$ cat src/rtl/dvid2vga_channel.sv
// One TMDS channel receive decoder: finds the symbol boundary in the deserialized
// stream by bit-slip and decodes each 10-bit symbol to a pixel byte or control pair.
module dvid2vga_channel #(
    parameter int unsigned C_lock_run      = 16,
    parameter int unsigned C_search_cycles = 4096
) (
    input  logic       clk_pixel,
    input  logic       reset,
    input  logic [9:0] in_raw,
    output logic [7:0] out_data,
    output logic [1:0] out_c,
    output logic       out_de,
    output logic       out_locked,
    output logic [3:0] out_offset
);

    localparam int unsigned RUN_W   = $clog2(C_lock_run + 1);
    localparam int unsigned TIMER_W = $clog2(C_search_cycles);
    localparam int unsigned OFF_MAX = 9;

    typedef enum logic {
        SEARCH = 1'b0,
        LOCKED = 1'b1
    } state_t;

    state_t               state;
    state_t               state_next;

    logic [9:0]           raw_d;
    logic [9:0]           sym;
    logic [19:0]          hist;
    logic [9:0]           sym_next;
    logic [3:0]           offset;
    logic [RUN_W-1:0]     run;
    logic [RUN_W-1:0]     run_inc;
    logic [TIMER_W-1:0]   timer;

    logic                 is_ctrl;
    logic [1:0]           ctrl_val;
    logic [7:0]           d_unmasked;
    logic [7:0]           dec;

    logic                 lock_hit;
    logic                 timer_exp;
    logic                 slip;
    logic                 timer_clr;

    // Two consecutive raw words give every possible 10-bit window for offsets 0..9.
    always_comb begin
        hist     = {in_raw, raw_d};
        sym_next = hist[{1'b0, offset} +: 10];
    end

    // Control token recognition on the currently framed symbol.
    always_comb begin
        is_ctrl  = 1'b1;
        ctrl_val = 2'b00;
        case (sym)
            10'h354: ctrl_val = 2'b00;
            10'h0AB: ctrl_val = 2'b01;
            10'h154: ctrl_val = 2'b10;
            10'h2AB: ctrl_val = 2'b11;
            default: is_ctrl  = 1'b0;
        endcase
    end

    // TMDS data decode: undo the optional inversion, then the XOR/XNOR chain.
    always_comb begin
        d_unmasked = sym[9] ? ~sym[7:0] : sym[7:0];
        dec        = '0;
        dec[0]     = d_unmasked[0];
        for (int i = 1; i < 8; i++) begin
            dec[i] = sym[8] ? (d_unmasked[i] ^ d_unmasked[i-1])
                            : ~(d_unmasked[i] ^ d_unmasked[i-1]);
        end
    end

    // Run of consecutive control tokens, saturating at the lock threshold.
    always_comb begin
        run_inc = '0;
        if (is_ctrl) begin
            run_inc = (run == RUN_W'(C_lock_run)) ? run : run + RUN_W'(1);
        end
        lock_hit  = (run_inc == RUN_W'(C_lock_run));
        timer_exp = (timer == TIMER_W'(C_search_cycles - 1));
    end

    // FSM: state register.
    always_ff @(posedge clk_pixel or posedge reset) begin
        if (reset) begin
            state <= SEARCH;
        end else begin
            state <= state_next;
        end
    end

    // FSM: next-state logic.
    always_comb begin
        state_next = state;
        case (state)
            SEARCH: begin
                if (lock_hit) begin
                    state_next = LOCKED;
                end
            end
            LOCKED: begin
                if (!is_ctrl && timer_exp) begin
                    state_next = SEARCH;
                end
            end
            default: state_next = SEARCH;
        endcase
    end

    // FSM: control outputs. Lock beats a simultaneous search timeout.
    always_comb begin
        slip      = 1'b0;
        timer_clr = 1'b0;
        case (state)
            SEARCH: begin
                if (lock_hit) begin
                    timer_clr = 1'b1;
                end else if (timer_exp) begin
                    slip      = 1'b1;
                    timer_clr = 1'b1;
                end
            end
            LOCKED: begin
                if (is_ctrl) begin
                    timer_clr = 1'b1;
                end else if (timer_exp) begin
                    slip      = 1'b1;
                    timer_clr = 1'b1;
                end
            end
            default: begin
                slip      = 1'b0;
                timer_clr = 1'b0;
            end
        endcase
    end

    // Alignment bookkeeping: offset, run counter and watchdog timer.
    always_ff @(posedge clk_pixel or posedge reset) begin
        if (reset) begin
            offset <= '0;
            run    <= '0;
            timer  <= '0;
        end else begin
            run   <= slip ? '0 : run_inc;
            timer <= timer_clr ? '0 : timer + TIMER_W'(1);
            if (slip) begin
                offset <= (offset == 4'(OFF_MAX)) ? 4'd0 : offset + 4'd1;
            end
        end
    end

    // Datapath pipeline and registered decode outputs.
    always_ff @(posedge clk_pixel or posedge reset) begin
        if (reset) begin
            raw_d      <= '0;
            sym        <= '0;
            out_data   <= '0;
            out_c      <= '0;
            out_de     <= 1'b0;
            out_locked <= 1'b0;
        end else begin
            raw_d      <= in_raw;
            sym        <= sym_next;
            out_locked <= (state == LOCKED);
            if (is_ctrl) begin
                out_de   <= 1'b0;
                out_c    <= ctrl_val;
                out_data <= '0;
            end else begin
                out_de   <= 1'b1;
                out_data <= dec;
            end
        end
    end

    assign out_offset = offset;

endmodule

$ cat config.mk
export PLATFORM = ihp-sg13g2
export DESIGN_NAME = dvid2vga_channel
export DESIGN_NICKNAME = d
export VERILOG_FILES = /design/src/rtl/dvid2vga_channel.sv
export SDC_FILE = /design/constraint.sdc
export NUM_CORES = 1
export LEC_CHECK = 0
export ABC_CLOCK_PERIOD_IN_PS = 3200
export BUFFER_PORTS_ARGS = -buffer_cell sg13g2_buf_2
export CORE_UTILIZATION = 30
export CTS_BUF_LIST = sg13g2_buf_8
export DETAILED_ROUTE_END_ITERATION = 10
export SYNTH_ARGS = -nofsm -noshare
export SYNTH_HDL_FRONTEND = slang
export SYNTH_SLANG_ARGS = --single-unit
$ cat constraint.sdc
create_clock -name clk_pixel -period 3.2 [get_ports clk_pixel]
set_input_delay 0.16 -clock clk_pixel [delete_from_list [all_inputs] [get_ports clk_pixel]]
set_output_delay 0.16 -clock clk_pixel [all_outputs]
set_load 0.1 [all_outputs]
$ cat ihp-sg13g2_excerpts/config.mk
# Some lines of ihp-sg13g2/config.mk
# The design's config.mk overrides what is set with ?=.
export DONT_USE_CELLS += \
sg13g2_lgcp_1 \
sg13g2_sighold \
sg13g2_slgcp_1 \
sg13g2_dfrbp_2
export CORE_MARGIN ?= 17.5
export PLACE_DENSITY ?= 0.65
export MIN_ROUTING_LAYER    ?= Metal2
export MAX_ROUTING_LAYER    ?= Metal5
$ cat ihp-sg13g2_excerpts/tech.lef
# Some lines of ihp-sg13g2/lef/sg13g2_tech.lef
LAYER Metal1
  TYPE ROUTING ;
  DIRECTION HORIZONTAL ;
  PITCH 0.42 ;
  WIDTH 0.16 ;
END Metal1
LAYER Metal2
  TYPE ROUTING ;
  DIRECTION VERTICAL ;
  PITCH 0.48 ;
  WIDTH 0.20 ;
END Metal2
LAYER Metal3
  TYPE ROUTING ;
  DIRECTION HORIZONTAL ;
  PITCH 0.42 ;
  WIDTH 0.20 ;
END Metal3
LAYER Metal4
  TYPE ROUTING ;
  DIRECTION VERTICAL ;
  PITCH 0.48 ;
  WIDTH 0.20 ;
END Metal4
LAYER Metal5
  TYPE ROUTING ;
  DIRECTION HORIZONTAL ;
  PITCH 0.42 ;
  WIDTH 0.20 ;
END Metal5
# Some lines of ihp-sg13g2/lef/sg13g2_stdcell.lef
SITE CoreSite
  CLASS CORE ;
  SIZE 0.48 BY 3.78 ;
END CoreSite
$ cat ihp-sg13g2_excerpts/setRC.tcl
# Some lines of ihp-sg13g2/setRC.tcl
# Resistance in kohm and capacitance in pF, per um of wire. Final timing uses extracted values instead.
set_layer_rc -layer Metal2 -resistance 2.53519E-03 -capacitance 1.69121E-04
set_layer_rc -layer Metal3 -resistance 1.54329E-03 -capacitance 1.82832E-04
set_layer_rc -layer Metal4 -resistance 6.31424E-04 -capacitance 1.66454E-04
set_layer_rc -layer Metal5 -resistance 6.84051E-04 -capacitance 8.57431E-05
set_wire_rc -signal -resistance 2.07259E-03 -capacitance 1.73072E-04
set_wire_rc -clock -resistance 2.48603E-03 -capacitance 1.44812E-04
$ cat ihp-sg13g2_excerpts/cells.lib
/* Parts of the Liberty data used for synthesis and timing (excerpt, values as in the source). It
   holds, for a selection of cell families, the type with the most total area after synthesis (run
   1). Some cells of the worst setup path after synthesis (run 1) are included. Some of that path's
   arcs have their delay table, in full. Everything else is left out. */
/* ihp-sg13g2/lib/sg13g2_stdcell_typ_1p20V_25C.lib */
library (sg13g2_stdcell_typ_1p20V_25C) {
  delay_model : table_lookup;
  capacitive_load_unit (1,pf);
  leakage_power_unit : "1pW";
  time_unit : "1ns";
  voltage_unit : "1V";
  input_threshold_pct_fall : 50;
  input_threshold_pct_rise : 50;
  nom_temperature : 25;
  nom_voltage : 1.2;
  output_threshold_pct_fall : 50;
  output_threshold_pct_rise : 50;
  slew_lower_threshold_pct_fall : 20;
  slew_lower_threshold_pct_rise : 20;
  slew_upper_threshold_pct_fall : 80;
  slew_upper_threshold_pct_rise : 80;
  operating_conditions (sg13g2_stdcell_typ_1p20V_25C) {
    process : 1;
    temperature : 25;
    voltage : 1.2;
  }
  lu_table_template (TIMING_DELAY_7x7ds1) {
    variable_1 : input_net_transition;
    variable_2 : total_output_net_capacitance;
  }
  cell (sg13g2_buf_2) {
    area : 9.072;
    pin (X) {
      direction : "output";
      function : "A";
      timing () {
        related_pin : "A";
        timing_sense : positive_unate;
        timing_type : combinational;
        cell_rise (TIMING_DELAY_7x7ds1) {
          index_1 ("0.0186, 0.0966, 0.174, 0.3294, 0.6408, 1.263, 2.5074");
          index_2 ("0.001, 0.0468, 0.078, 0.1296, 0.216, 0.36, 0.6");
          values ( \
            "0.0560683, 0.126202, 0.169967, 0.241918, 0.362315, 0.562233, 0.895548", \
            "0.0935084, 0.164723, 0.20844, 0.280341, 0.400506, 0.601202, 0.934418", \
            "0.117733, 0.190429, 0.234213, 0.306203, 0.42641, 0.626761, 0.960431", \
            "0.152792, 0.229717, 0.272788, 0.344359, 0.46425, 0.664215, 0.997503", \
            "0.200937, 0.287749, 0.330368, 0.401223, 0.520785, 0.719891, 1.05289", \
            "0.26609, 0.368462, 0.411913, 0.48229, 0.601108, 0.800279, 1.13212", \
            "0.354724, 0.48041, 0.528316, 0.600564, 0.719995, 0.917843, 1.24889" \
          );
        }
      }
    }
    pin (A) {
      direction : "input";
      capacitance : 0.00261926;
    }
  }
  cell (sg13g2_dfrbpq_1) {
    area : 48.9888;
    cell_leakage_power : 510.516;
    pin (Q) {
      direction : "output";
      function : "IQ";
      timing () {
        related_pin : "CLK";
        timing_sense : non_unate;
        timing_type : rising_edge;
        cell_rise (TIMING_DELAY_7x7ds1) {
          index_1 ("0.0186, 0.0966, 0.174, 0.3294, 0.6408, 1.263, 2.5074");
          index_2 ("0.001, 0.0234, 0.039, 0.0648, 0.108, 0.18, 0.3");
          values ( \
            "0.156312, 0.221556, 0.264872, 0.336742, 0.456284, 0.655461, 0.98727", \
            "0.193883, 0.259702, 0.303134, 0.374646, 0.494267, 0.693571, 1.02603", \
            "0.219552, 0.28525, 0.328671, 0.400172, 0.519756, 0.718981, 1.05283", \
            "0.258003, 0.323679, 0.367198, 0.438686, 0.558207, 0.75734, 1.0894", \
            "0.313349, 0.378983, 0.422406, 0.494019, 0.613563, 0.812697, 1.14462", \
            "0.389671, 0.455303, 0.498808, 0.570266, 0.689911, 0.889149, 1.22102", \
            "0.492522, 0.55849, 0.601935, 0.673454, 0.793027, 0.992345, 1.32417" \
          );
        }
      }
    }
    pin (CLK) {
      direction : "input";
      capacitance : 0.00276968;
    }
    pin (D) {
      direction : "input";
      capacitance : 0.00141962;
    }
    pin (RESET_B) {
      direction : "input";
      capacitance : 0.00508666;
    }
    ff (IQ,IQN) {
      clear : "RESET_B'";
      clocked_on : "CLK";
      next_state : "D";
    }
  }
  cell (sg13g2_mux2_1) {
    area : 18.144;
    cell_leakage_power : 246.339;
    pin (X) {
      direction : "output";
      function : "(!S*A0)+(S*A1)";
      timing () {
        related_pin : "A1";
        timing_sense : positive_unate;
        timing_type : combinational;
        cell_fall (TIMING_DELAY_7x7ds1) {
          index_1 ("0.0186, 0.0966, 0.174, 0.3294, 0.6408, 1.263, 2.5074");
          index_2 ("0.001, 0.0234, 0.039, 0.0648, 0.108, 0.18, 0.3");
          values ( \
            "0.0969935, 0.171768, 0.209285, 0.267736, 0.364094, 0.52397, 0.790293", \
            "0.128675, 0.204437, 0.242149, 0.300674, 0.397011, 0.557194, 0.823168", \
            "0.152699, 0.230586, 0.268573, 0.327502, 0.423945, 0.58401, 0.850178", \
            "0.188545, 0.271794, 0.310339, 0.370033, 0.467021, 0.627078, 0.893433", \
            "0.239042, 0.332715, 0.372456, 0.432614, 0.529993, 0.690466, 0.957403", \
            "0.306832, 0.41617, 0.459313, 0.521213, 0.618894, 0.779639, 1.04617", \
            "0.400154, 0.532625, 0.581955, 0.649399, 0.748703, 0.910653, 1.17651" \
          );
        }
      }
    }
    pin (A0) {
      direction : "input";
      capacitance : 0.00278055;
    }
    pin (A1) {
      direction : "input";
      capacitance : 0.00288461;
    }
    pin (S) {
      direction : "input";
      capacitance : 0.00505031;
    }
  }
  cell (sg13g2_nand2_1) {
    area : 7.2576;
    cell_leakage_power : 81.2456;
    pin (Y) {
      direction : "output";
      function : "!(A*B)";
    }
    pin (A) {
      direction : "input";
      capacitance : 0.00288593;
    }
    pin (B) {
      direction : "input";
      capacitance : 0.00297812;
    }
  }
  cell (sg13g2_nor2_1) {
    area : 7.2576;
    cell_leakage_power : 82.9235;
    pin (Y) {
      direction : "output";
      function : "!(A+B)";
    }
    pin (A) {
      direction : "input";
      capacitance : 0.00304068;
    }
    pin (B) {
      direction : "input";
      capacitance : 0.00291906;
    }
  }
  cell (sg13g2_xnor2_1) {
    area : 14.5152;
    cell_leakage_power : 194.767;
    pin (Y) {
      direction : "output";
      function : "!(A^B)";
    }
    pin (A) {
      direction : "input";
      capacitance : 0.00562179;
    }
    pin (B) {
      direction : "input";
      capacitance : 0.00508831;
    }
  }
}
### Use of the excerpt's cells after synthesis (run 1)

Instances and area:

| library cell | count | area (sq um) |
|---|---|---|
| dfrbpq_1 | 54 | 2645.4 |
| mux2_1 | 39 | 707.6 |
| xnor2_1 | 22 | 319.3 |
| nor2_1 | 33 | 239.5 |
| nand2_1 | 17 | 123.4 |
| buf_2 | 3 | 27.2 |
| types not in the excerpt (23) | 81 | 992.4 |
| total | 249 | 5054.8 |

### Cell delays on the worst setup path before layout (run 1)

No wires, ideal clock.

| start of the path | value |
|---|---|
| path type | reg2reg |
| launch clock arrival | 0.0000 ns |

Arc by arc:

| library cell | timing arc | transitions | input slew (ns) | fanout | load capacitance (pF) | arc delay (ns) |
|---|---|---|---|---|---|---|
| dfrbpq_1 | CLK -> Q | rise -> rise | 0.0000 | 5 | 0.1152 | 0.4670 |
| buf_2 | A -> X | rise -> rise | 0.4710 | 10 | 0.0488 | 0.2588 |
| mux2_1 | S -> X | rise -> fall | 0.1145 | 2 | 0.0057 | 0.1907 |
| mux2_1 | A1 -> X | fall -> fall | 0.0424 | 2 | 0.0056 | 0.1220 |
| mux2_1 | A1 -> X | fall -> fall | 0.0429 | 2 | 0.0057 | 0.1226 |
| mux2_1 | A1 -> X | fall -> fall | 0.0432 | 1 | 0.0014 | 0.1084 |

| at the end point | value |
|---|---|
| arrival | 1.2696 ns |
| required time | 3.0782 ns |
| slack | 1.8086 ns |

==> impl_table.tex, run 1 <==
\begin{tabular}{lr}
\hline
Metric & Value \\
\hline
\multicolumn{2}{l}{\textbf{CTS}} \\
Num Clock Sinks & 54 \\
Clock root cell & sg13g2\_buf\_8 \\
TritonCTS clock tree & built \\
Total CTS buffers & 9 \\
H-tree depth & 3 \\
Clk Latency, worst-skew pair & 0.18 ns \\
Reg clk slew, reported paths & 0.03 ns \\
Hold bufs inserted after CTS & 0 \\
Buffer count from post-CTS setup fixing & 0 \\
PostCTS Resize Cnt & 0 \\
Clock buffer depth & 2 \\
\multicolumn{2}{l}{\textbf{Die}} \\
Die X-Extent & 165 um \\
Number of core rows & 33 \\
Top-level I/O count & 28 \\
Effective utilization at floorplan & 31.4\% \\
Core ar. & 16100 um\^{}2 \\
Height of the die & 165 um \\
Area of the die & 27200 um\^{}2 \\
Taps Inserted & 0 \\
\multicolumn{2}{l}{\textbf{Pwr}} \\
Peak ir drop on the vdd network & 1140 uV \\
Power share of the sequential group & 65.2\% \\
Leak Pwr & 686 nW \\
Fraction of power spent switching nets & 18.1\% \\
Combinational Power Share & 9.3\% \\
Clock share of power & 25.5\% \\
Pwr dens & 258 nW/um\^{}2 \\
Total internal power & 1.18 mW \\
Power dissipated by switching net loads & 260 uW \\
\multicolumn{2}{l}{\textbf{Logic synthesis}} \\
Simple logic cell fraction of the synthesized area & 15.4\% \\
Sequential-to-total area share from yosys stat & 52.3\% \\
Share of the synthesized area in compound gates (AO/OA/AOI/OAI) & 2.58\% \\
Mux cell area share after synthesis & 18.5\% \\
Mapped Cells & 249 \\
Number of library cell types mapped by synthesis & 29 \\
Xor and xnor area share after synthesis & 8.33\% \\
Top flip-flop cell by instance count after synthesis & sg13g2\_dfrbpq\_1 \\
Synth cell count leaders & 54 x sg13g2\_dfrbpq\_1, 39 x sg13g2\_mux2\_1, 33 x sg13g2\_nor2\_1 \\
Largest area contributor in the synthesized netlist & sg13g2\_dfrbpq\_1 \\
Dominant cells by area after synthesis & sg13g2\_dfrbpq\_1 52\%, sg13g2\_mux2\_1 14\%, sg13g2\_xnor2\_1 6.3\% \\
Number of warnings printed during yosys synthesis & 1 \\
Combinational family with the most area after synthesis & multiplexers \\
Synthesized net count & 261 \\
Most common cell in the netlist & sg13g2\_dfrbpq\_1 \\
Proportion of netlist area held by the largest area contributor & 52.3\% \\
Flip-flop and latch count after synthesis & 54 \\
Summed instance area of the synthesized netlist & 5050 um\^{}2 \\
Synthesized area per cell & 20.3 um\^{}2 \\
\multicolumn{2}{l}{\textbf{Detailed routing}} \\
Remaining number of nets flagged by the antenna check after routing & 0 \\
Final wirelength & 7.30 mm \\
Count of TritonRoute iterations in the first routing pass & 4 \\
Average via count per standard cell & 6.05 \\
Iteration-0 DRC count of the detailed router & 54 \\
DRC violation count after routing & 0 \\
Routed via count & 1796 \\
Post-detailed-route wirelength per cell & 24.6 um \\
\multicolumn{2}{l}{\textbf{Critical path}} \\
Library cell contributing the largest single delay on the critical path & sg13g2\_a22oi\_1 \\
Minimum setup slack among reg-to-reg paths & 1.72 ns \\
Kind of capture point of the worst setup path & register \\
Gate family responsible for the most delay along the worst path & simple AND/OR/NAND/NOR gates \\
Largest stage delay on the critical path & 0.34 ns \\
Required @ worst endpoint & 3.26 ns \\
Critical path peak fanout & 7 \\
Kind of start point of the critical path & register \\
CP Data Arrival Time & 1.54 ns \\
Startpoint-to-endpoint class of the critical path & register to register \\
Worst path buffer plus inverter count & 1 \\
Crit path cell chain & nor2b\_1, nand4\_1, a22oi\_1, buf\_1, nor3\_1, mux2\_1 \\
\multicolumn{2}{l}{\textbf{Job}} \\
Max cap viols & 0 \\
\multicolumn{2}{l}{\textbf{Global routing}} \\
Global-route wire length before repair & 11.9 mm \\
Remaining Overflow, GRT & 0 \\
Antenna violations before repair & 0 \\
Vias in the first global route & 1972 \\
Pin count of the biggest net entering global routing & 9 \\
Overall fraction of global-route tracks in use & 3.91\% \\
\multicolumn{2}{l}{\textbf{Timing}} \\
Slew @ Worst Pin & 0.305 ns \\
Sum Neg Setup Slack & 0 ns \\
RSZ-0062 raised after global routing & no \\
Worst slew margin relative to its limit & 87.8\% \\
Pins over their fanout limit & 0 \\
Number of pins with negative max-slew slack in the final report & 0 \\
Hold Vio Cnt, Final & 0 \\
Clock Skews & 0.00578 ns \\
Top achievable clock speed & 677 MHz \\
Min Clock Period, post-route & 1.48 ns \\
Final number of setup-violating endpoints & 0 \\
Share of the cycle needed by the critical path after routing & 46.2\% \\
\multicolumn{2}{l}{\textbf{Run status}} \\
Result of the run & completed \\
\multicolumn{2}{l}{\textbf{Worst hold path}} \\
Worst hold path type & primary input to register \\
\multicolumn{2}{l}{\textbf{Place}} \\
Area after detailed placement & 5350 um\^{}2 \\
Final HPWL DP & 5.75 mm \\
Buffers added on ports & 27 \\
Final weighted congestion of routability-driven global placement & 0.471 \\
\multicolumn{2}{l}{\textbf{Final layout}} \\
Layout-stage area growth over the synthesis result & 10.3\% \\
Nets & 309 \\
Finished Cell Area & 5570 um\^{}2 \\
Layout cell share with drive strength beyond 1 & 13.1\% \\
Number of antenna cells inserted & 0 \\
\hline
\end{tabular}
cell usage in the layout, fill, tap and decap left out:
master	n
sg13g2_xnor2_1	22
sg13g2_and4_1	2
sg13g2_buf_8	9
sg13g2_nand2_1	17
sg13g2_nor3_1	5
sg13g2_nor4_1	1
sg13g2_or3_2	1
sg13g2_a22oi_1	2
sg13g2_buf_1	21
sg13g2_nand3_1	7
sg13g2_or4_1	3
sg13g2_nand4_1	4
sg13g2_nand2b_2	1
sg13g2_xor2_1	7
sg13g2_or2_1	2
sg13g2_inv_1	10
sg13g2_nand3b_1	1
sg13g2_mux2_1	39
sg13g2_dfrbpq_1	54
sg13g2_and3_1	3
sg13g2_nand2b_1	1
sg13g2_and2_1	2
sg13g2_mux4_1	6
sg13g2_buf_2	27
sg13g2_nor2_1	33
sg13g2_nor3_2	1
sg13g2_a21oi_1	7
sg13g2_nor2b_1	4
sg13g2_o21ai_1	5
final cells by class:
class                   count  area, um^2
clock buffers               9         212
clock inverters             2        10.9
fillers                  1026       10500
inverters                   8        43.5
multi-input cells         176        2260
flip-flops and latches     54        2650
repair buffers             48         397
sequential cells by signal (all words and copies together) (netlist names), 2 cells and up:
name,cells
out_c,2
out_data,8
out_offset,4
raw_d,10
run,5
sym,10
timer,12
kinds of logic (layout without fill, tap and decap cells):
| logic type | Yosys count | after routing |
|---|---|---|
| and+or+nand+nor | 88 | 88 |
| muxes | 45 | 45 |
| DFF | 54 | 54 |
| AOI/OAI and AO/OA | 14 | 14 |
| xor gates and xnor gates | 29 | 29 |
| buffers and inverters | 19 | 67 |
stage by stage:
step / worst slack, ns / hold slack (ns) / instances / utilization (%) / power, mW
after CTS: 1.70 / 0.0684 / 297 / 34.6 / 1.45
final: 1.72 / 0.0812 / 297 / 34.6 / 1.44
after global placement: 1.74 / 0.216 / 286 / 33.2 / 1.08
after floorplan: 1.81 / 0.192 / 249 / - / 1.05
after global routing: 1.55 / 0.0627 / 297 / 34.6 / 1.48
after detailed placement: 1.72 / 0.217 / 286 / 33.2 / 1.08
path summary, 6_finish.rpt:
check	start	endpoint	cells past startpoint
min in group asynchronous	reset	timer[11]	2
worst max register to register	sym[2]	out_offset[1]	6
worst min register to register	state	out_locked	0
worst max-delay path	sym[2]	out_offset[1]	6
max in group asynchronous	reset	out_data[3]	5
worst min-delay path	in_raw[4]	raw_d[4]	1
routing by layer:
metal	up-vias	track usage (%)	routed length (um)
Metal4	0	0	10
Metal5	-	0	0
Metal3	4	6.45	3420
Metal1	1002	-	-
Metal2	790	9.50	3880
power by group through the flow:
stage	registers [mW]	logic, mW	clock network [mW]
finish	0.938	0.134	0.366
global route	0.940	0.143	0.397
CTS	0.938	0.136	0.375
detailed placement	0.946	0.136	0
global placement	0.945	0.135	0
floorplan	1.01	0.0438	0
Note: power is estimated with default switching activity, not from simulation.
==> run 2: changes to the inputs <==
--- a/config.mk
+++ b/config.mk
@@ -5,7 +5,7 @@
 export SDC_FILE = /design/constraint.sdc
 export NUM_CORES = 1
 export LEC_CHECK = 0
-export ABC_CLOCK_PERIOD_IN_PS = 3200
+export ABC_CLOCK_PERIOD_IN_PS = 1300
 export BUFFER_PORTS_ARGS = -buffer_cell sg13g2_buf_2
 export CORE_UTILIZATION = 30
 export CTS_BUF_LIST = sg13g2_buf_8
==> constraint.sdc (replaced) <==
create_clock -name clk_pixel -period 1.3 [get_ports clk_pixel]
set_input_delay 0.065 -clock clk_pixel [delete_from_list [all_inputs] [get_ports clk_pixel]]
set_output_delay 0.065 -clock clk_pixel [all_outputs]
set_load 0.1 [all_outputs]
==> run 2 against run 1 <==
  * Fmax rose by 23%
  * Count of clock-buffer cells in the layout did not move
  * Die area stayed put
  * Via count increased by 5.1%
  * First-iteration DRC count rose by 9.3%
  * Critical path type unchanged
==> impl_table.tex, run 2 (synthesis gave the netlist of run 1 again) <==
\begin{tabular}{lr}
\hline
Metric & Value \\
\hline
\multicolumn{2}{l}{\textbf{Critical path}} \\
CP Data Arrival Time & 1.26 ns (was 1.54 ns) \\
Startpoint-to-endpoint class of the critical path & register to register (unchanged) \\
Number of cells on the worst reg-to-reg path & 4 (was 6) \\
Critical path peak fanout & 8 (was 7) \\
Kind of capture point of the worst setup path & register (unchanged) \\
Kind of start point of the critical path & register (unchanged) \\
Required @ worst endpoint & 1.35 ns (was 3.26 ns) \\
\multicolumn{2}{l}{\textbf{Detailed routing}} \\
Average via count per standard cell & 5.88 (was 6.05) \\
Routed length on Metal2 & 3.80 mm (was 3.88 mm) \\
Post-detailed-route wirelength per cell & 22.6 um (was 24.6 um) \\
Count of TritonRoute iterations in the first routing pass & 4 (unchanged) \\
Remaining number of nets flagged by the antenna check after routing & 0 (unchanged) \\
Routed via count & 1887 (was 1796) \\
Iteration-0 DRC count of the detailed router & 59 (was 54) \\
Uppermost signal routing layer after detailed routing & Metal4 (unchanged) \\
DRC violation count after routing & 0 (unchanged) \\
Metal4 WL post-DR & 75 um (was 10 um) \\
Metal3 wire length & 3.38 mm (was 3.42 mm) \\
Final wirelength & 7.26 mm (was 7.30 mm) \\
\multicolumn{2}{l}{\textbf{Timing}} \\
Worst hold margin & 0.180 ns (was 0.0812 ns) \\
Number of pins with negative max-slew slack in the final report & 0 (unchanged) \\
Sum Neg Setup Slack & 0 ns (unchanged) \\
Top achievable clock speed & 830 MHz (was 677 MHz) \\
Slew @ Worst Pin & 0.252 ns (was 0.305 ns) \\
Worst slew margin relative to its limit & 90.0\% (was 87.8\%) \\
Hold Vio Cnt, Final & 0 (unchanged) \\
Pins over their fanout limit & 0 (unchanged) \\
RSZ-0062 raised after global routing & no (unchanged) \\
Min Clock Period, post-route & 1.21 ns (was 1.48 ns) \\
Clock Skews & 0.00594 ns (was 0.00578 ns) \\
Share of the cycle needed by the critical path after routing & 92.7\% (was 46.2\%) \\
Final number of setup-violating endpoints & 0 (unchanged) \\
\multicolumn{2}{l}{\textbf{Final layout}} \\
Number of flip-flops under the largest register name & 12 (unchanged) \\
Nets & 328 (was 309) \\
Leading cell type in the layout, fill and taps excluded & sg13g2\_dfrbpq\_1 (unchanged) \\
Regs by FF count & timer: 12 flops, raw\_d: 10 flops, sym: 10 flops (unchanged) \\
Register with the highest flop count & timer (unchanged) \\
Layout cell share with drive strength beyond 1 & 15.6\% (was 13.1\%) \\
Layout-stage area growth over the synthesis result & 16.7\% (was 10.3\%) \\
Total of fill cells in the finished design & 1014 (was 1026) \\
Number of non-filler instances in the completed layout & 321 (was 297) \\
Number of antenna cells inserted & 0 (unchanged) \\
Layout Utilization & 36.6\% (was 34.6\%) \\
Highest-count cells in the layout ignoring fill and taps & 51 x sg13g2\_dfrbpq\_1, 39 x sg13g2\_mux2\_1, 33 x sg13g2\_nor2\_1 (was 54 x sg13g2\_dfrbpq\_1, 39 x sg13g2\_mux2\_1, 33 x sg13g2\_nor2\_1) \\
\multicolumn{2}{l}{\textbf{Pwr}} \\
Leak Pwr & 673 nW (was 686 nW) \\
Pwr dens & 608 nW/um\^{}2 (was 258 nW/um\^{}2) \\
Power Total & 3.59 mW (was 1.44 mW) \\
Peak ir drop on the vdd network & 4790 uV (was 1140 uV) \\
\multicolumn{2}{l}{\textbf{CTS}} \\
TritonCTS clock tree & built (unchanged) \\
Clock root cell & sg13g2\_buf\_8 (unchanged) \\
Reg clk slew, reported paths & 0.03 ns (about the same) \\
Clock buffer depth & 2 (unchanged) \\
Num Clock Sinks & 54 (unchanged) \\
Total CTS buffers & 9 (unchanged) \\
Clk Latency, worst-skew pair & 0.18 ns (about the same) \\
H-tree depth & 3 (unchanged) \\
\multicolumn{2}{l}{\textbf{Die}} \\
Effective utilization at floorplan & 31.4\% (unchanged) \\
Height of the die & 165 um (unchanged) \\
Number of core rows & 33 (unchanged) \\
Core ar. & 16100 um\^{}2 (unchanged) \\
Top-level I/O count & 28 (unchanged) \\
Area of the die & 27200 um\^{}2 (unchanged) \\
Die X-Extent & 165 um (unchanged) \\
Taps Inserted & 0 (unchanged) \\
\multicolumn{2}{l}{\textbf{Global routing}} \\
Overall fraction of global-route tracks in use & 3.93\% (was 3.91\%) \\
Global-route wire length before repair & 11.9 mm (about the same) \\
Vias in the first global route & 2017 (was 1972) \\
Remaining Overflow, GRT & 0 (unchanged) \\
Antenna violations before repair & 0 (unchanged) \\
Pin count of the biggest net entering global routing & 9 (unchanged) \\
\multicolumn{2}{l}{\textbf{Worst hold path}} \\
Worst hold path type & primary input to async pin (was primary input to register) \\
\multicolumn{2}{l}{\textbf{Place}} \\
Cell count after placement & 294 (was 286) \\
Final weighted congestion of routability-driven global placement & 0.468 (was 0.471) \\
Buffers added on ports & 27 (unchanged) \\
Final HPWL DP & 5.56 mm (was 5.75 mm) \\
\multicolumn{2}{l}{\textbf{Run status}} \\
Result of the run & completed (unchanged) \\
\multicolumn{2}{l}{\textbf{Job}} \\
Max cap viols & 0 (unchanged) \\
\hline
\end{tabular}
-- run 2: changes by cell type in the layout (fill, tap and decap cells not counted), sizes merged --
cell / change
buf: +9
dlygate4sd3: +10
inv: +5
-- run 2: final cells by class --
cell class | instances | area (um^2) | area share (%)
clock buffer | 9 | 212 | 3.60
timing repair buffer | 67 | 691 | 11.7
sequential | 54 | 2650 | 44.9
inverter | 8 | 43.5 | 0.738
multi-input combinational | 176 | 2260 | 38.4
clock inverter | 7 | 38.1 | 0.646
-- run 2: repair_timing --
action	4_1_cts	5_1_grt
setup buffers	0	1
endpoints found under the hold margin	10	0
endpoints found under the setup margin	0	6
resized for setup	0	0
hold buffers	10	0
-- run 2: layer usage --
layer | track usage (%) | vias to the layer above
Metal4 | 0 | 0
Metal2 | 9.30 | 825
Metal3 | 6.66 | 17
Metal5 | 0 | -
Metal1 | - | 1045
-- run 2: worst max-delay path: stages, from the launching register on --
cell	delay, ns
sg13g2_dfrbpq_1	0.23
sg13g2_nand4_1	0.15
sg13g2_or4_1	0.35
sg13g2_o21ai_1	0.27
sg13g2_nor2_1	0.09
-- run 2: metrics by stage --
stage | area (um^2) | worst slack, ns
detailed placement | 5460 | 0.0999
global placement | 5460 | 0.125
CTS | 5880 | 0.0806
global route | 5900 | 0.000611
finish | 5900 | 0.0945
floorplan | 5060 | 0.0809
-- run 2: final timing paths --
check / from / endpoint / slack [ns]
setup / recovery: timer[0] / run[2] / 0.09
hold / removal: reset / timer[11] / 0.18
setup reg to reg: timer[0] / run[2] / 0.09
hold reg to reg: state / out_locked / 0.23
max in group asynchronous: reset / timer[10] / 0.69
min in group clk_pixel: state / out_locked / 0.23
-- run 2: power by group --
part           total, mW  internal [mW]  switching, mW
combinational      0.356          0.120          0.236
clock              0.926          0.526          0.399
sequential          2.31           2.29         0.0223
total               3.59           2.93          0.658
==> run 3: changes to the inputs <==
--- a/config.mk
+++ b/config.mk
@@ -6,10 +6,11 @@
 export NUM_CORES = 1
 export LEC_CHECK = 0
 export ABC_CLOCK_PERIOD_IN_PS = 1300
-export BUFFER_PORTS_ARGS = -buffer_cell sg13g2_buf_2
+export BUFFER_PORTS_ARGS = -buffer_cell sg13g2_buf_1
 export CORE_UTILIZATION = 30
 export CTS_BUF_LIST = sg13g2_buf_8
 export DETAILED_ROUTE_END_ITERATION = 10
+export REMOVE_ABC_BUFFERS = 1
 export SYNTH_ARGS = -nofsm -noshare
 export SYNTH_HDL_FRONTEND = slang
 export SYNTH_SLANG_ARGS = --single-unit
==> run 3 against run 2 <==
  * Sequential cell count unchanged
  * Via count down 1.1%
  * Critical path depth unchanged
  * Register-to-register slack better by 0.04 ns
==> impl_table.tex, run 3 (synthesis gave the netlist of run 1 again) <==
\begin{tabular}{lr}
\hline
Metric & Value \\
\hline
\multicolumn{2}{l}{\textbf{Pwr}} \\
Power share of the sequential group & 65.5\% (was 64.3\%) \\
Leak Pwr & 679 nW (was 673 nW) \\
Clock share of power & 25.1\% (was 25.8\%) \\
Pwr dens & 612 nW/um\^{}2 (was 608 nW/um\^{}2) \\
Power Total & 3.53 mW (was 3.59 mW) \\
Fraction of power spent switching nets & 17.8\% (was 18.3\%) \\
Power dissipated by switching net loads & 628 uW (was 658 uW) \\
Combinational Power Share & 9.4\% (was 9.9\%) \\
Peak ir drop on the vdd network & 5780 uV (was 4790 uV) \\
Total internal power & 2.90 mW (was 2.93 mW) \\
\multicolumn{2}{l}{\textbf{Final layout}} \\
Nets & 327 (was 328) \\
Register with the highest flop count & timer (unchanged) \\
Finished Cell Area & 5760 um\^{}2 (was 5900 um\^{}2) \\
Leading cell type in the layout, fill and taps excluded & sg13g2\_dfrbpq\_1 (unchanged) \\
Highest-count cells in the layout ignoring fill and taps & 54 x sg13g2\_dfrbpq\_1, 52 x sg13g2\_buf\_1, 39 x sg13g2\_mux2\_1 (was 51 x sg13g2\_dfrbpq\_1, 39 x sg13g2\_mux2\_1, 33 x sg13g2\_nor2\_1) \\
Layout Utilization & 35.8\% (was 36.6\%) \\
Layout cell share with drive strength beyond 1 & 6.67\% (was 15.6\%) \\
Regs by FF count & timer: 12 flops, raw\_d: 10 flops, sym: 10 flops (unchanged) \\
Number of flip-flops under the largest register name & 12 (unchanged) \\
Number of antenna cells inserted & 0 (unchanged) \\
Layout-stage area growth over the synthesis result & 14.0\% (was 16.7\%) \\
\multicolumn{2}{l}{\textbf{Timing}} \\
Slew @ Worst Pin & 0.430 ns (was 0.252 ns) \\
Top achievable clock speed & 861 MHz (was 830 MHz) \\
Worst slew margin relative to its limit & 82.9\% (was 90.0\%) \\
Number of pins with negative max-slew slack in the final report & 0 (unchanged) \\
Min Clock Period, post-route & 1.16 ns (was 1.21 ns) \\
RSZ-0062 raised after global routing & no (unchanged) \\
Share of the cycle needed by the critical path after routing & 89.4\% (was 92.7\%) \\
Final number of setup-violating endpoints & 0 (unchanged) \\
Hold Vio Cnt, Final & 0 (unchanged) \\
Pins over their fanout limit & 0 (unchanged) \\
Clock Skews & 0.00528 ns (was 0.00594 ns) \\
\multicolumn{2}{l}{\textbf{Die}} \\
Core ar. & 16100 um\^{}2 (unchanged) \\
Effective utilization at floorplan & 31.4\% (unchanged) \\
Number of core rows & 33 (unchanged) \\
Die X-Extent & 165 um (unchanged) \\
Height of the die & 165 um (unchanged) \\
Top-level I/O count & 28 (unchanged) \\
Taps Inserted & 0 (unchanged) \\
Area of the die & 27200 um\^{}2 (unchanged) \\
\multicolumn{2}{l}{\textbf{Critical path}} \\
Minimum setup slack among reg-to-reg paths & 0.14 ns (was 0.09 ns) \\
Kind of start point of the critical path & register (unchanged) \\
Kind of capture point of the worst setup path & register (unchanged) \\
Gate family responsible for the most delay along the worst path & simple AND/OR/NAND/NOR gates (unchanged) \\
CP Data Arrival Time & 1.21 ns (was 1.26 ns) \\
Worst path buffer plus inverter count & 0 (unchanged) \\
Library cell contributing the largest single delay on the critical path & sg13g2\_or4\_1 (unchanged) \\
Largest stage delay on the critical path & 0.34 ns (was 0.35 ns) \\
Number of cells on the worst reg-to-reg path & 4 (unchanged) \\
FF-to-FF Start & timer[0] (unchanged) \\
Worst reg2reg endpoint & out\_offset[1] (was run[2]) \\
Critical path peak fanout & 8 (unchanged) \\
Launch point of the critical path & timer[0] (unchanged) \\
Startpoint-to-endpoint class of the critical path & register to register (unchanged) \\
Crit path cell chain & nand4\_1, or4\_1, nor3\_1, mux2\_1 (was nand4\_1, or4\_1, o21ai\_1, nor2\_1) \\
Required @ worst endpoint & 1.35 ns (about the same) \\
\multicolumn{2}{l}{\textbf{CTS}} \\
Reg clk slew, reported paths & 0.03 ns (about the same) \\
Total CTS buffers & 9 (unchanged) \\
Clock root cell & sg13g2\_buf\_8 (unchanged) \\
H-tree depth & 3 (unchanged) \\
Clock buffer depth & 2 (unchanged) \\
Clk Latency, worst-skew pair & 0.17 ns (was 0.18 ns) \\
TritonCTS clock tree & built (unchanged) \\
PostCTS Resize Cnt & 0 (unchanged) \\
Num Clock Sinks & 54 (unchanged) \\
\multicolumn{2}{l}{\textbf{Global routing}} \\
Overall fraction of global-route tracks in use & 3.98\% (was 3.93\%) \\
Antenna violations before repair & 0 (unchanged) \\
Pin count of the biggest net entering global routing & 9 (unchanged) \\
Remaining Overflow, GRT & 0 (unchanged) \\
Vias in the first global route & 2026 (was 2017) \\
Global-route wire length before repair & 12.1 mm (was 11.9 mm) \\
\multicolumn{2}{l}{\textbf{Place}} \\
Buffers added on ports & 27 (unchanged) \\
Area after detailed placement & 5440 um\^{}2 (was 5460 um\^{}2) \\
Final weighted congestion of routability-driven global placement & 0.484 (was 0.468) \\
Final HPWL DP & 5.91 mm (was 5.56 mm) \\
\multicolumn{2}{l}{\textbf{Worst hold path}} \\
Worst Hold Path Cells & 1 \\
Worst hold path type & primary input to register (was primary input to async pin) \\
Min-Delay Endpoint & raw\_d[3] \\
Startpoint of the tightest hold check path & in\_raw[3] \\
\multicolumn{2}{l}{\textbf{Job}} \\
Max cap viols & 0 (unchanged) \\
\multicolumn{2}{l}{\textbf{Detailed routing}} \\
Average via count per standard cell & 5.93 (was 5.88) \\
Post-detailed-route wirelength per cell & 23.4 um (was 22.6 um) \\
Count of TritonRoute iterations in the first routing pass & 4 (unchanged) \\
Remaining number of nets flagged by the antenna check after routing & 0 (unchanged) \\
Iteration-0 DRC count of the detailed router & 110 (was 59) \\
DRC violation count after routing & 0 (unchanged) \\
Final wirelength & 7.39 mm (was 7.26 mm) \\
Routed via count & 1867 (was 1887) \\
\multicolumn{2}{l}{\textbf{Run status}} \\
Result of the run & completed (unchanged) \\
\hline
\end{tabular}
run 3: cell count changes in the layout (fill, tap and decap cells not counted), sizes merged:
cell	delta
inv	-5
buf	+4
dlygate4sd3	-5
run 3: through the flow:
step / TNS (ns) / hold WS, ns / std cells / setup WS, ns
after floorplan: -3.16 / 0.0972 / 238 / -0.321
after global placement: 0 / 0.185 / 297 / 0.0810
after detailed placement: 0 / 0.184 / 297 / 0.0629
after CTS: 0 / 0.000515 / 313 / 0.0451
after global routing: 0 / 0.00268 / 315 / 0.0383
final: 0 / 0.00654 / 315 / 0.138
run 3: repair_timing:
| action | in CTS | in global routing |
|---|---|---|
| setup buffers | 0 | 2 |
| hold buffers | 5 | 0 |
| hold endpoints to repair | 5 | 0 |
| setup endpoints to repair | 0 | 18 |
run 3: worst max-delay path by stage:
stage | cells past startpoint | endpoint | slack, ns
floorplan | 4 | out_offset[3] | -0.32
global placement | 5 | out_offset[1] | 0.08
detailed placement | 5 | out_offset[1] | 0.06
CTS | 5 | out_offset[1] | 0.05
global route | 6 | out_offset[1] | 0.04
finish | 4 | out_offset[1] | 0.14
run 3: per-layer routing:
metal | up-vias | routed length (um) | GRT usage (%)
Metal1 | 1039 | - | -
Metal2 | 812 | 3900 | 9.75
Metal3 | 16 | 3390 | 6.49
Metal4 | 0 | 96 | 0
Metal5 | - | 0 | 0
run 3: layout make-up:
class	instances	area (um^2)
fillers	1017	10300
flip-flops and latches	54	2650
multi-input cells	176	2260
repair buffers	66	584
clock buffers	9	212
inverters	8	43.5
clock inverters	2	10.9
run 3: power groups by stage:
stage,combinational (mW),sequential [mW],clock [mW]
2_1_floorplan,0.108,2.48,0
3_5_place_dp,0.325,2.33,0
3_3_place_gp,0.323,2.33,0
6_report,0.331,2.31,0.886
4_1_cts,0.335,2.31,0.914
5_1_grt,0.354,2.31,0.976
run 3: worst reg2reg max path, stage delays in order (launching register included):
cell             delay, ns
sg13g2_dfrbpq_1       0.23
sg13g2_nand4_1        0.13
sg13g2_or4_1          0.34
sg13g2_nor3_1         0.14
sg13g2_mux2_1         0.20
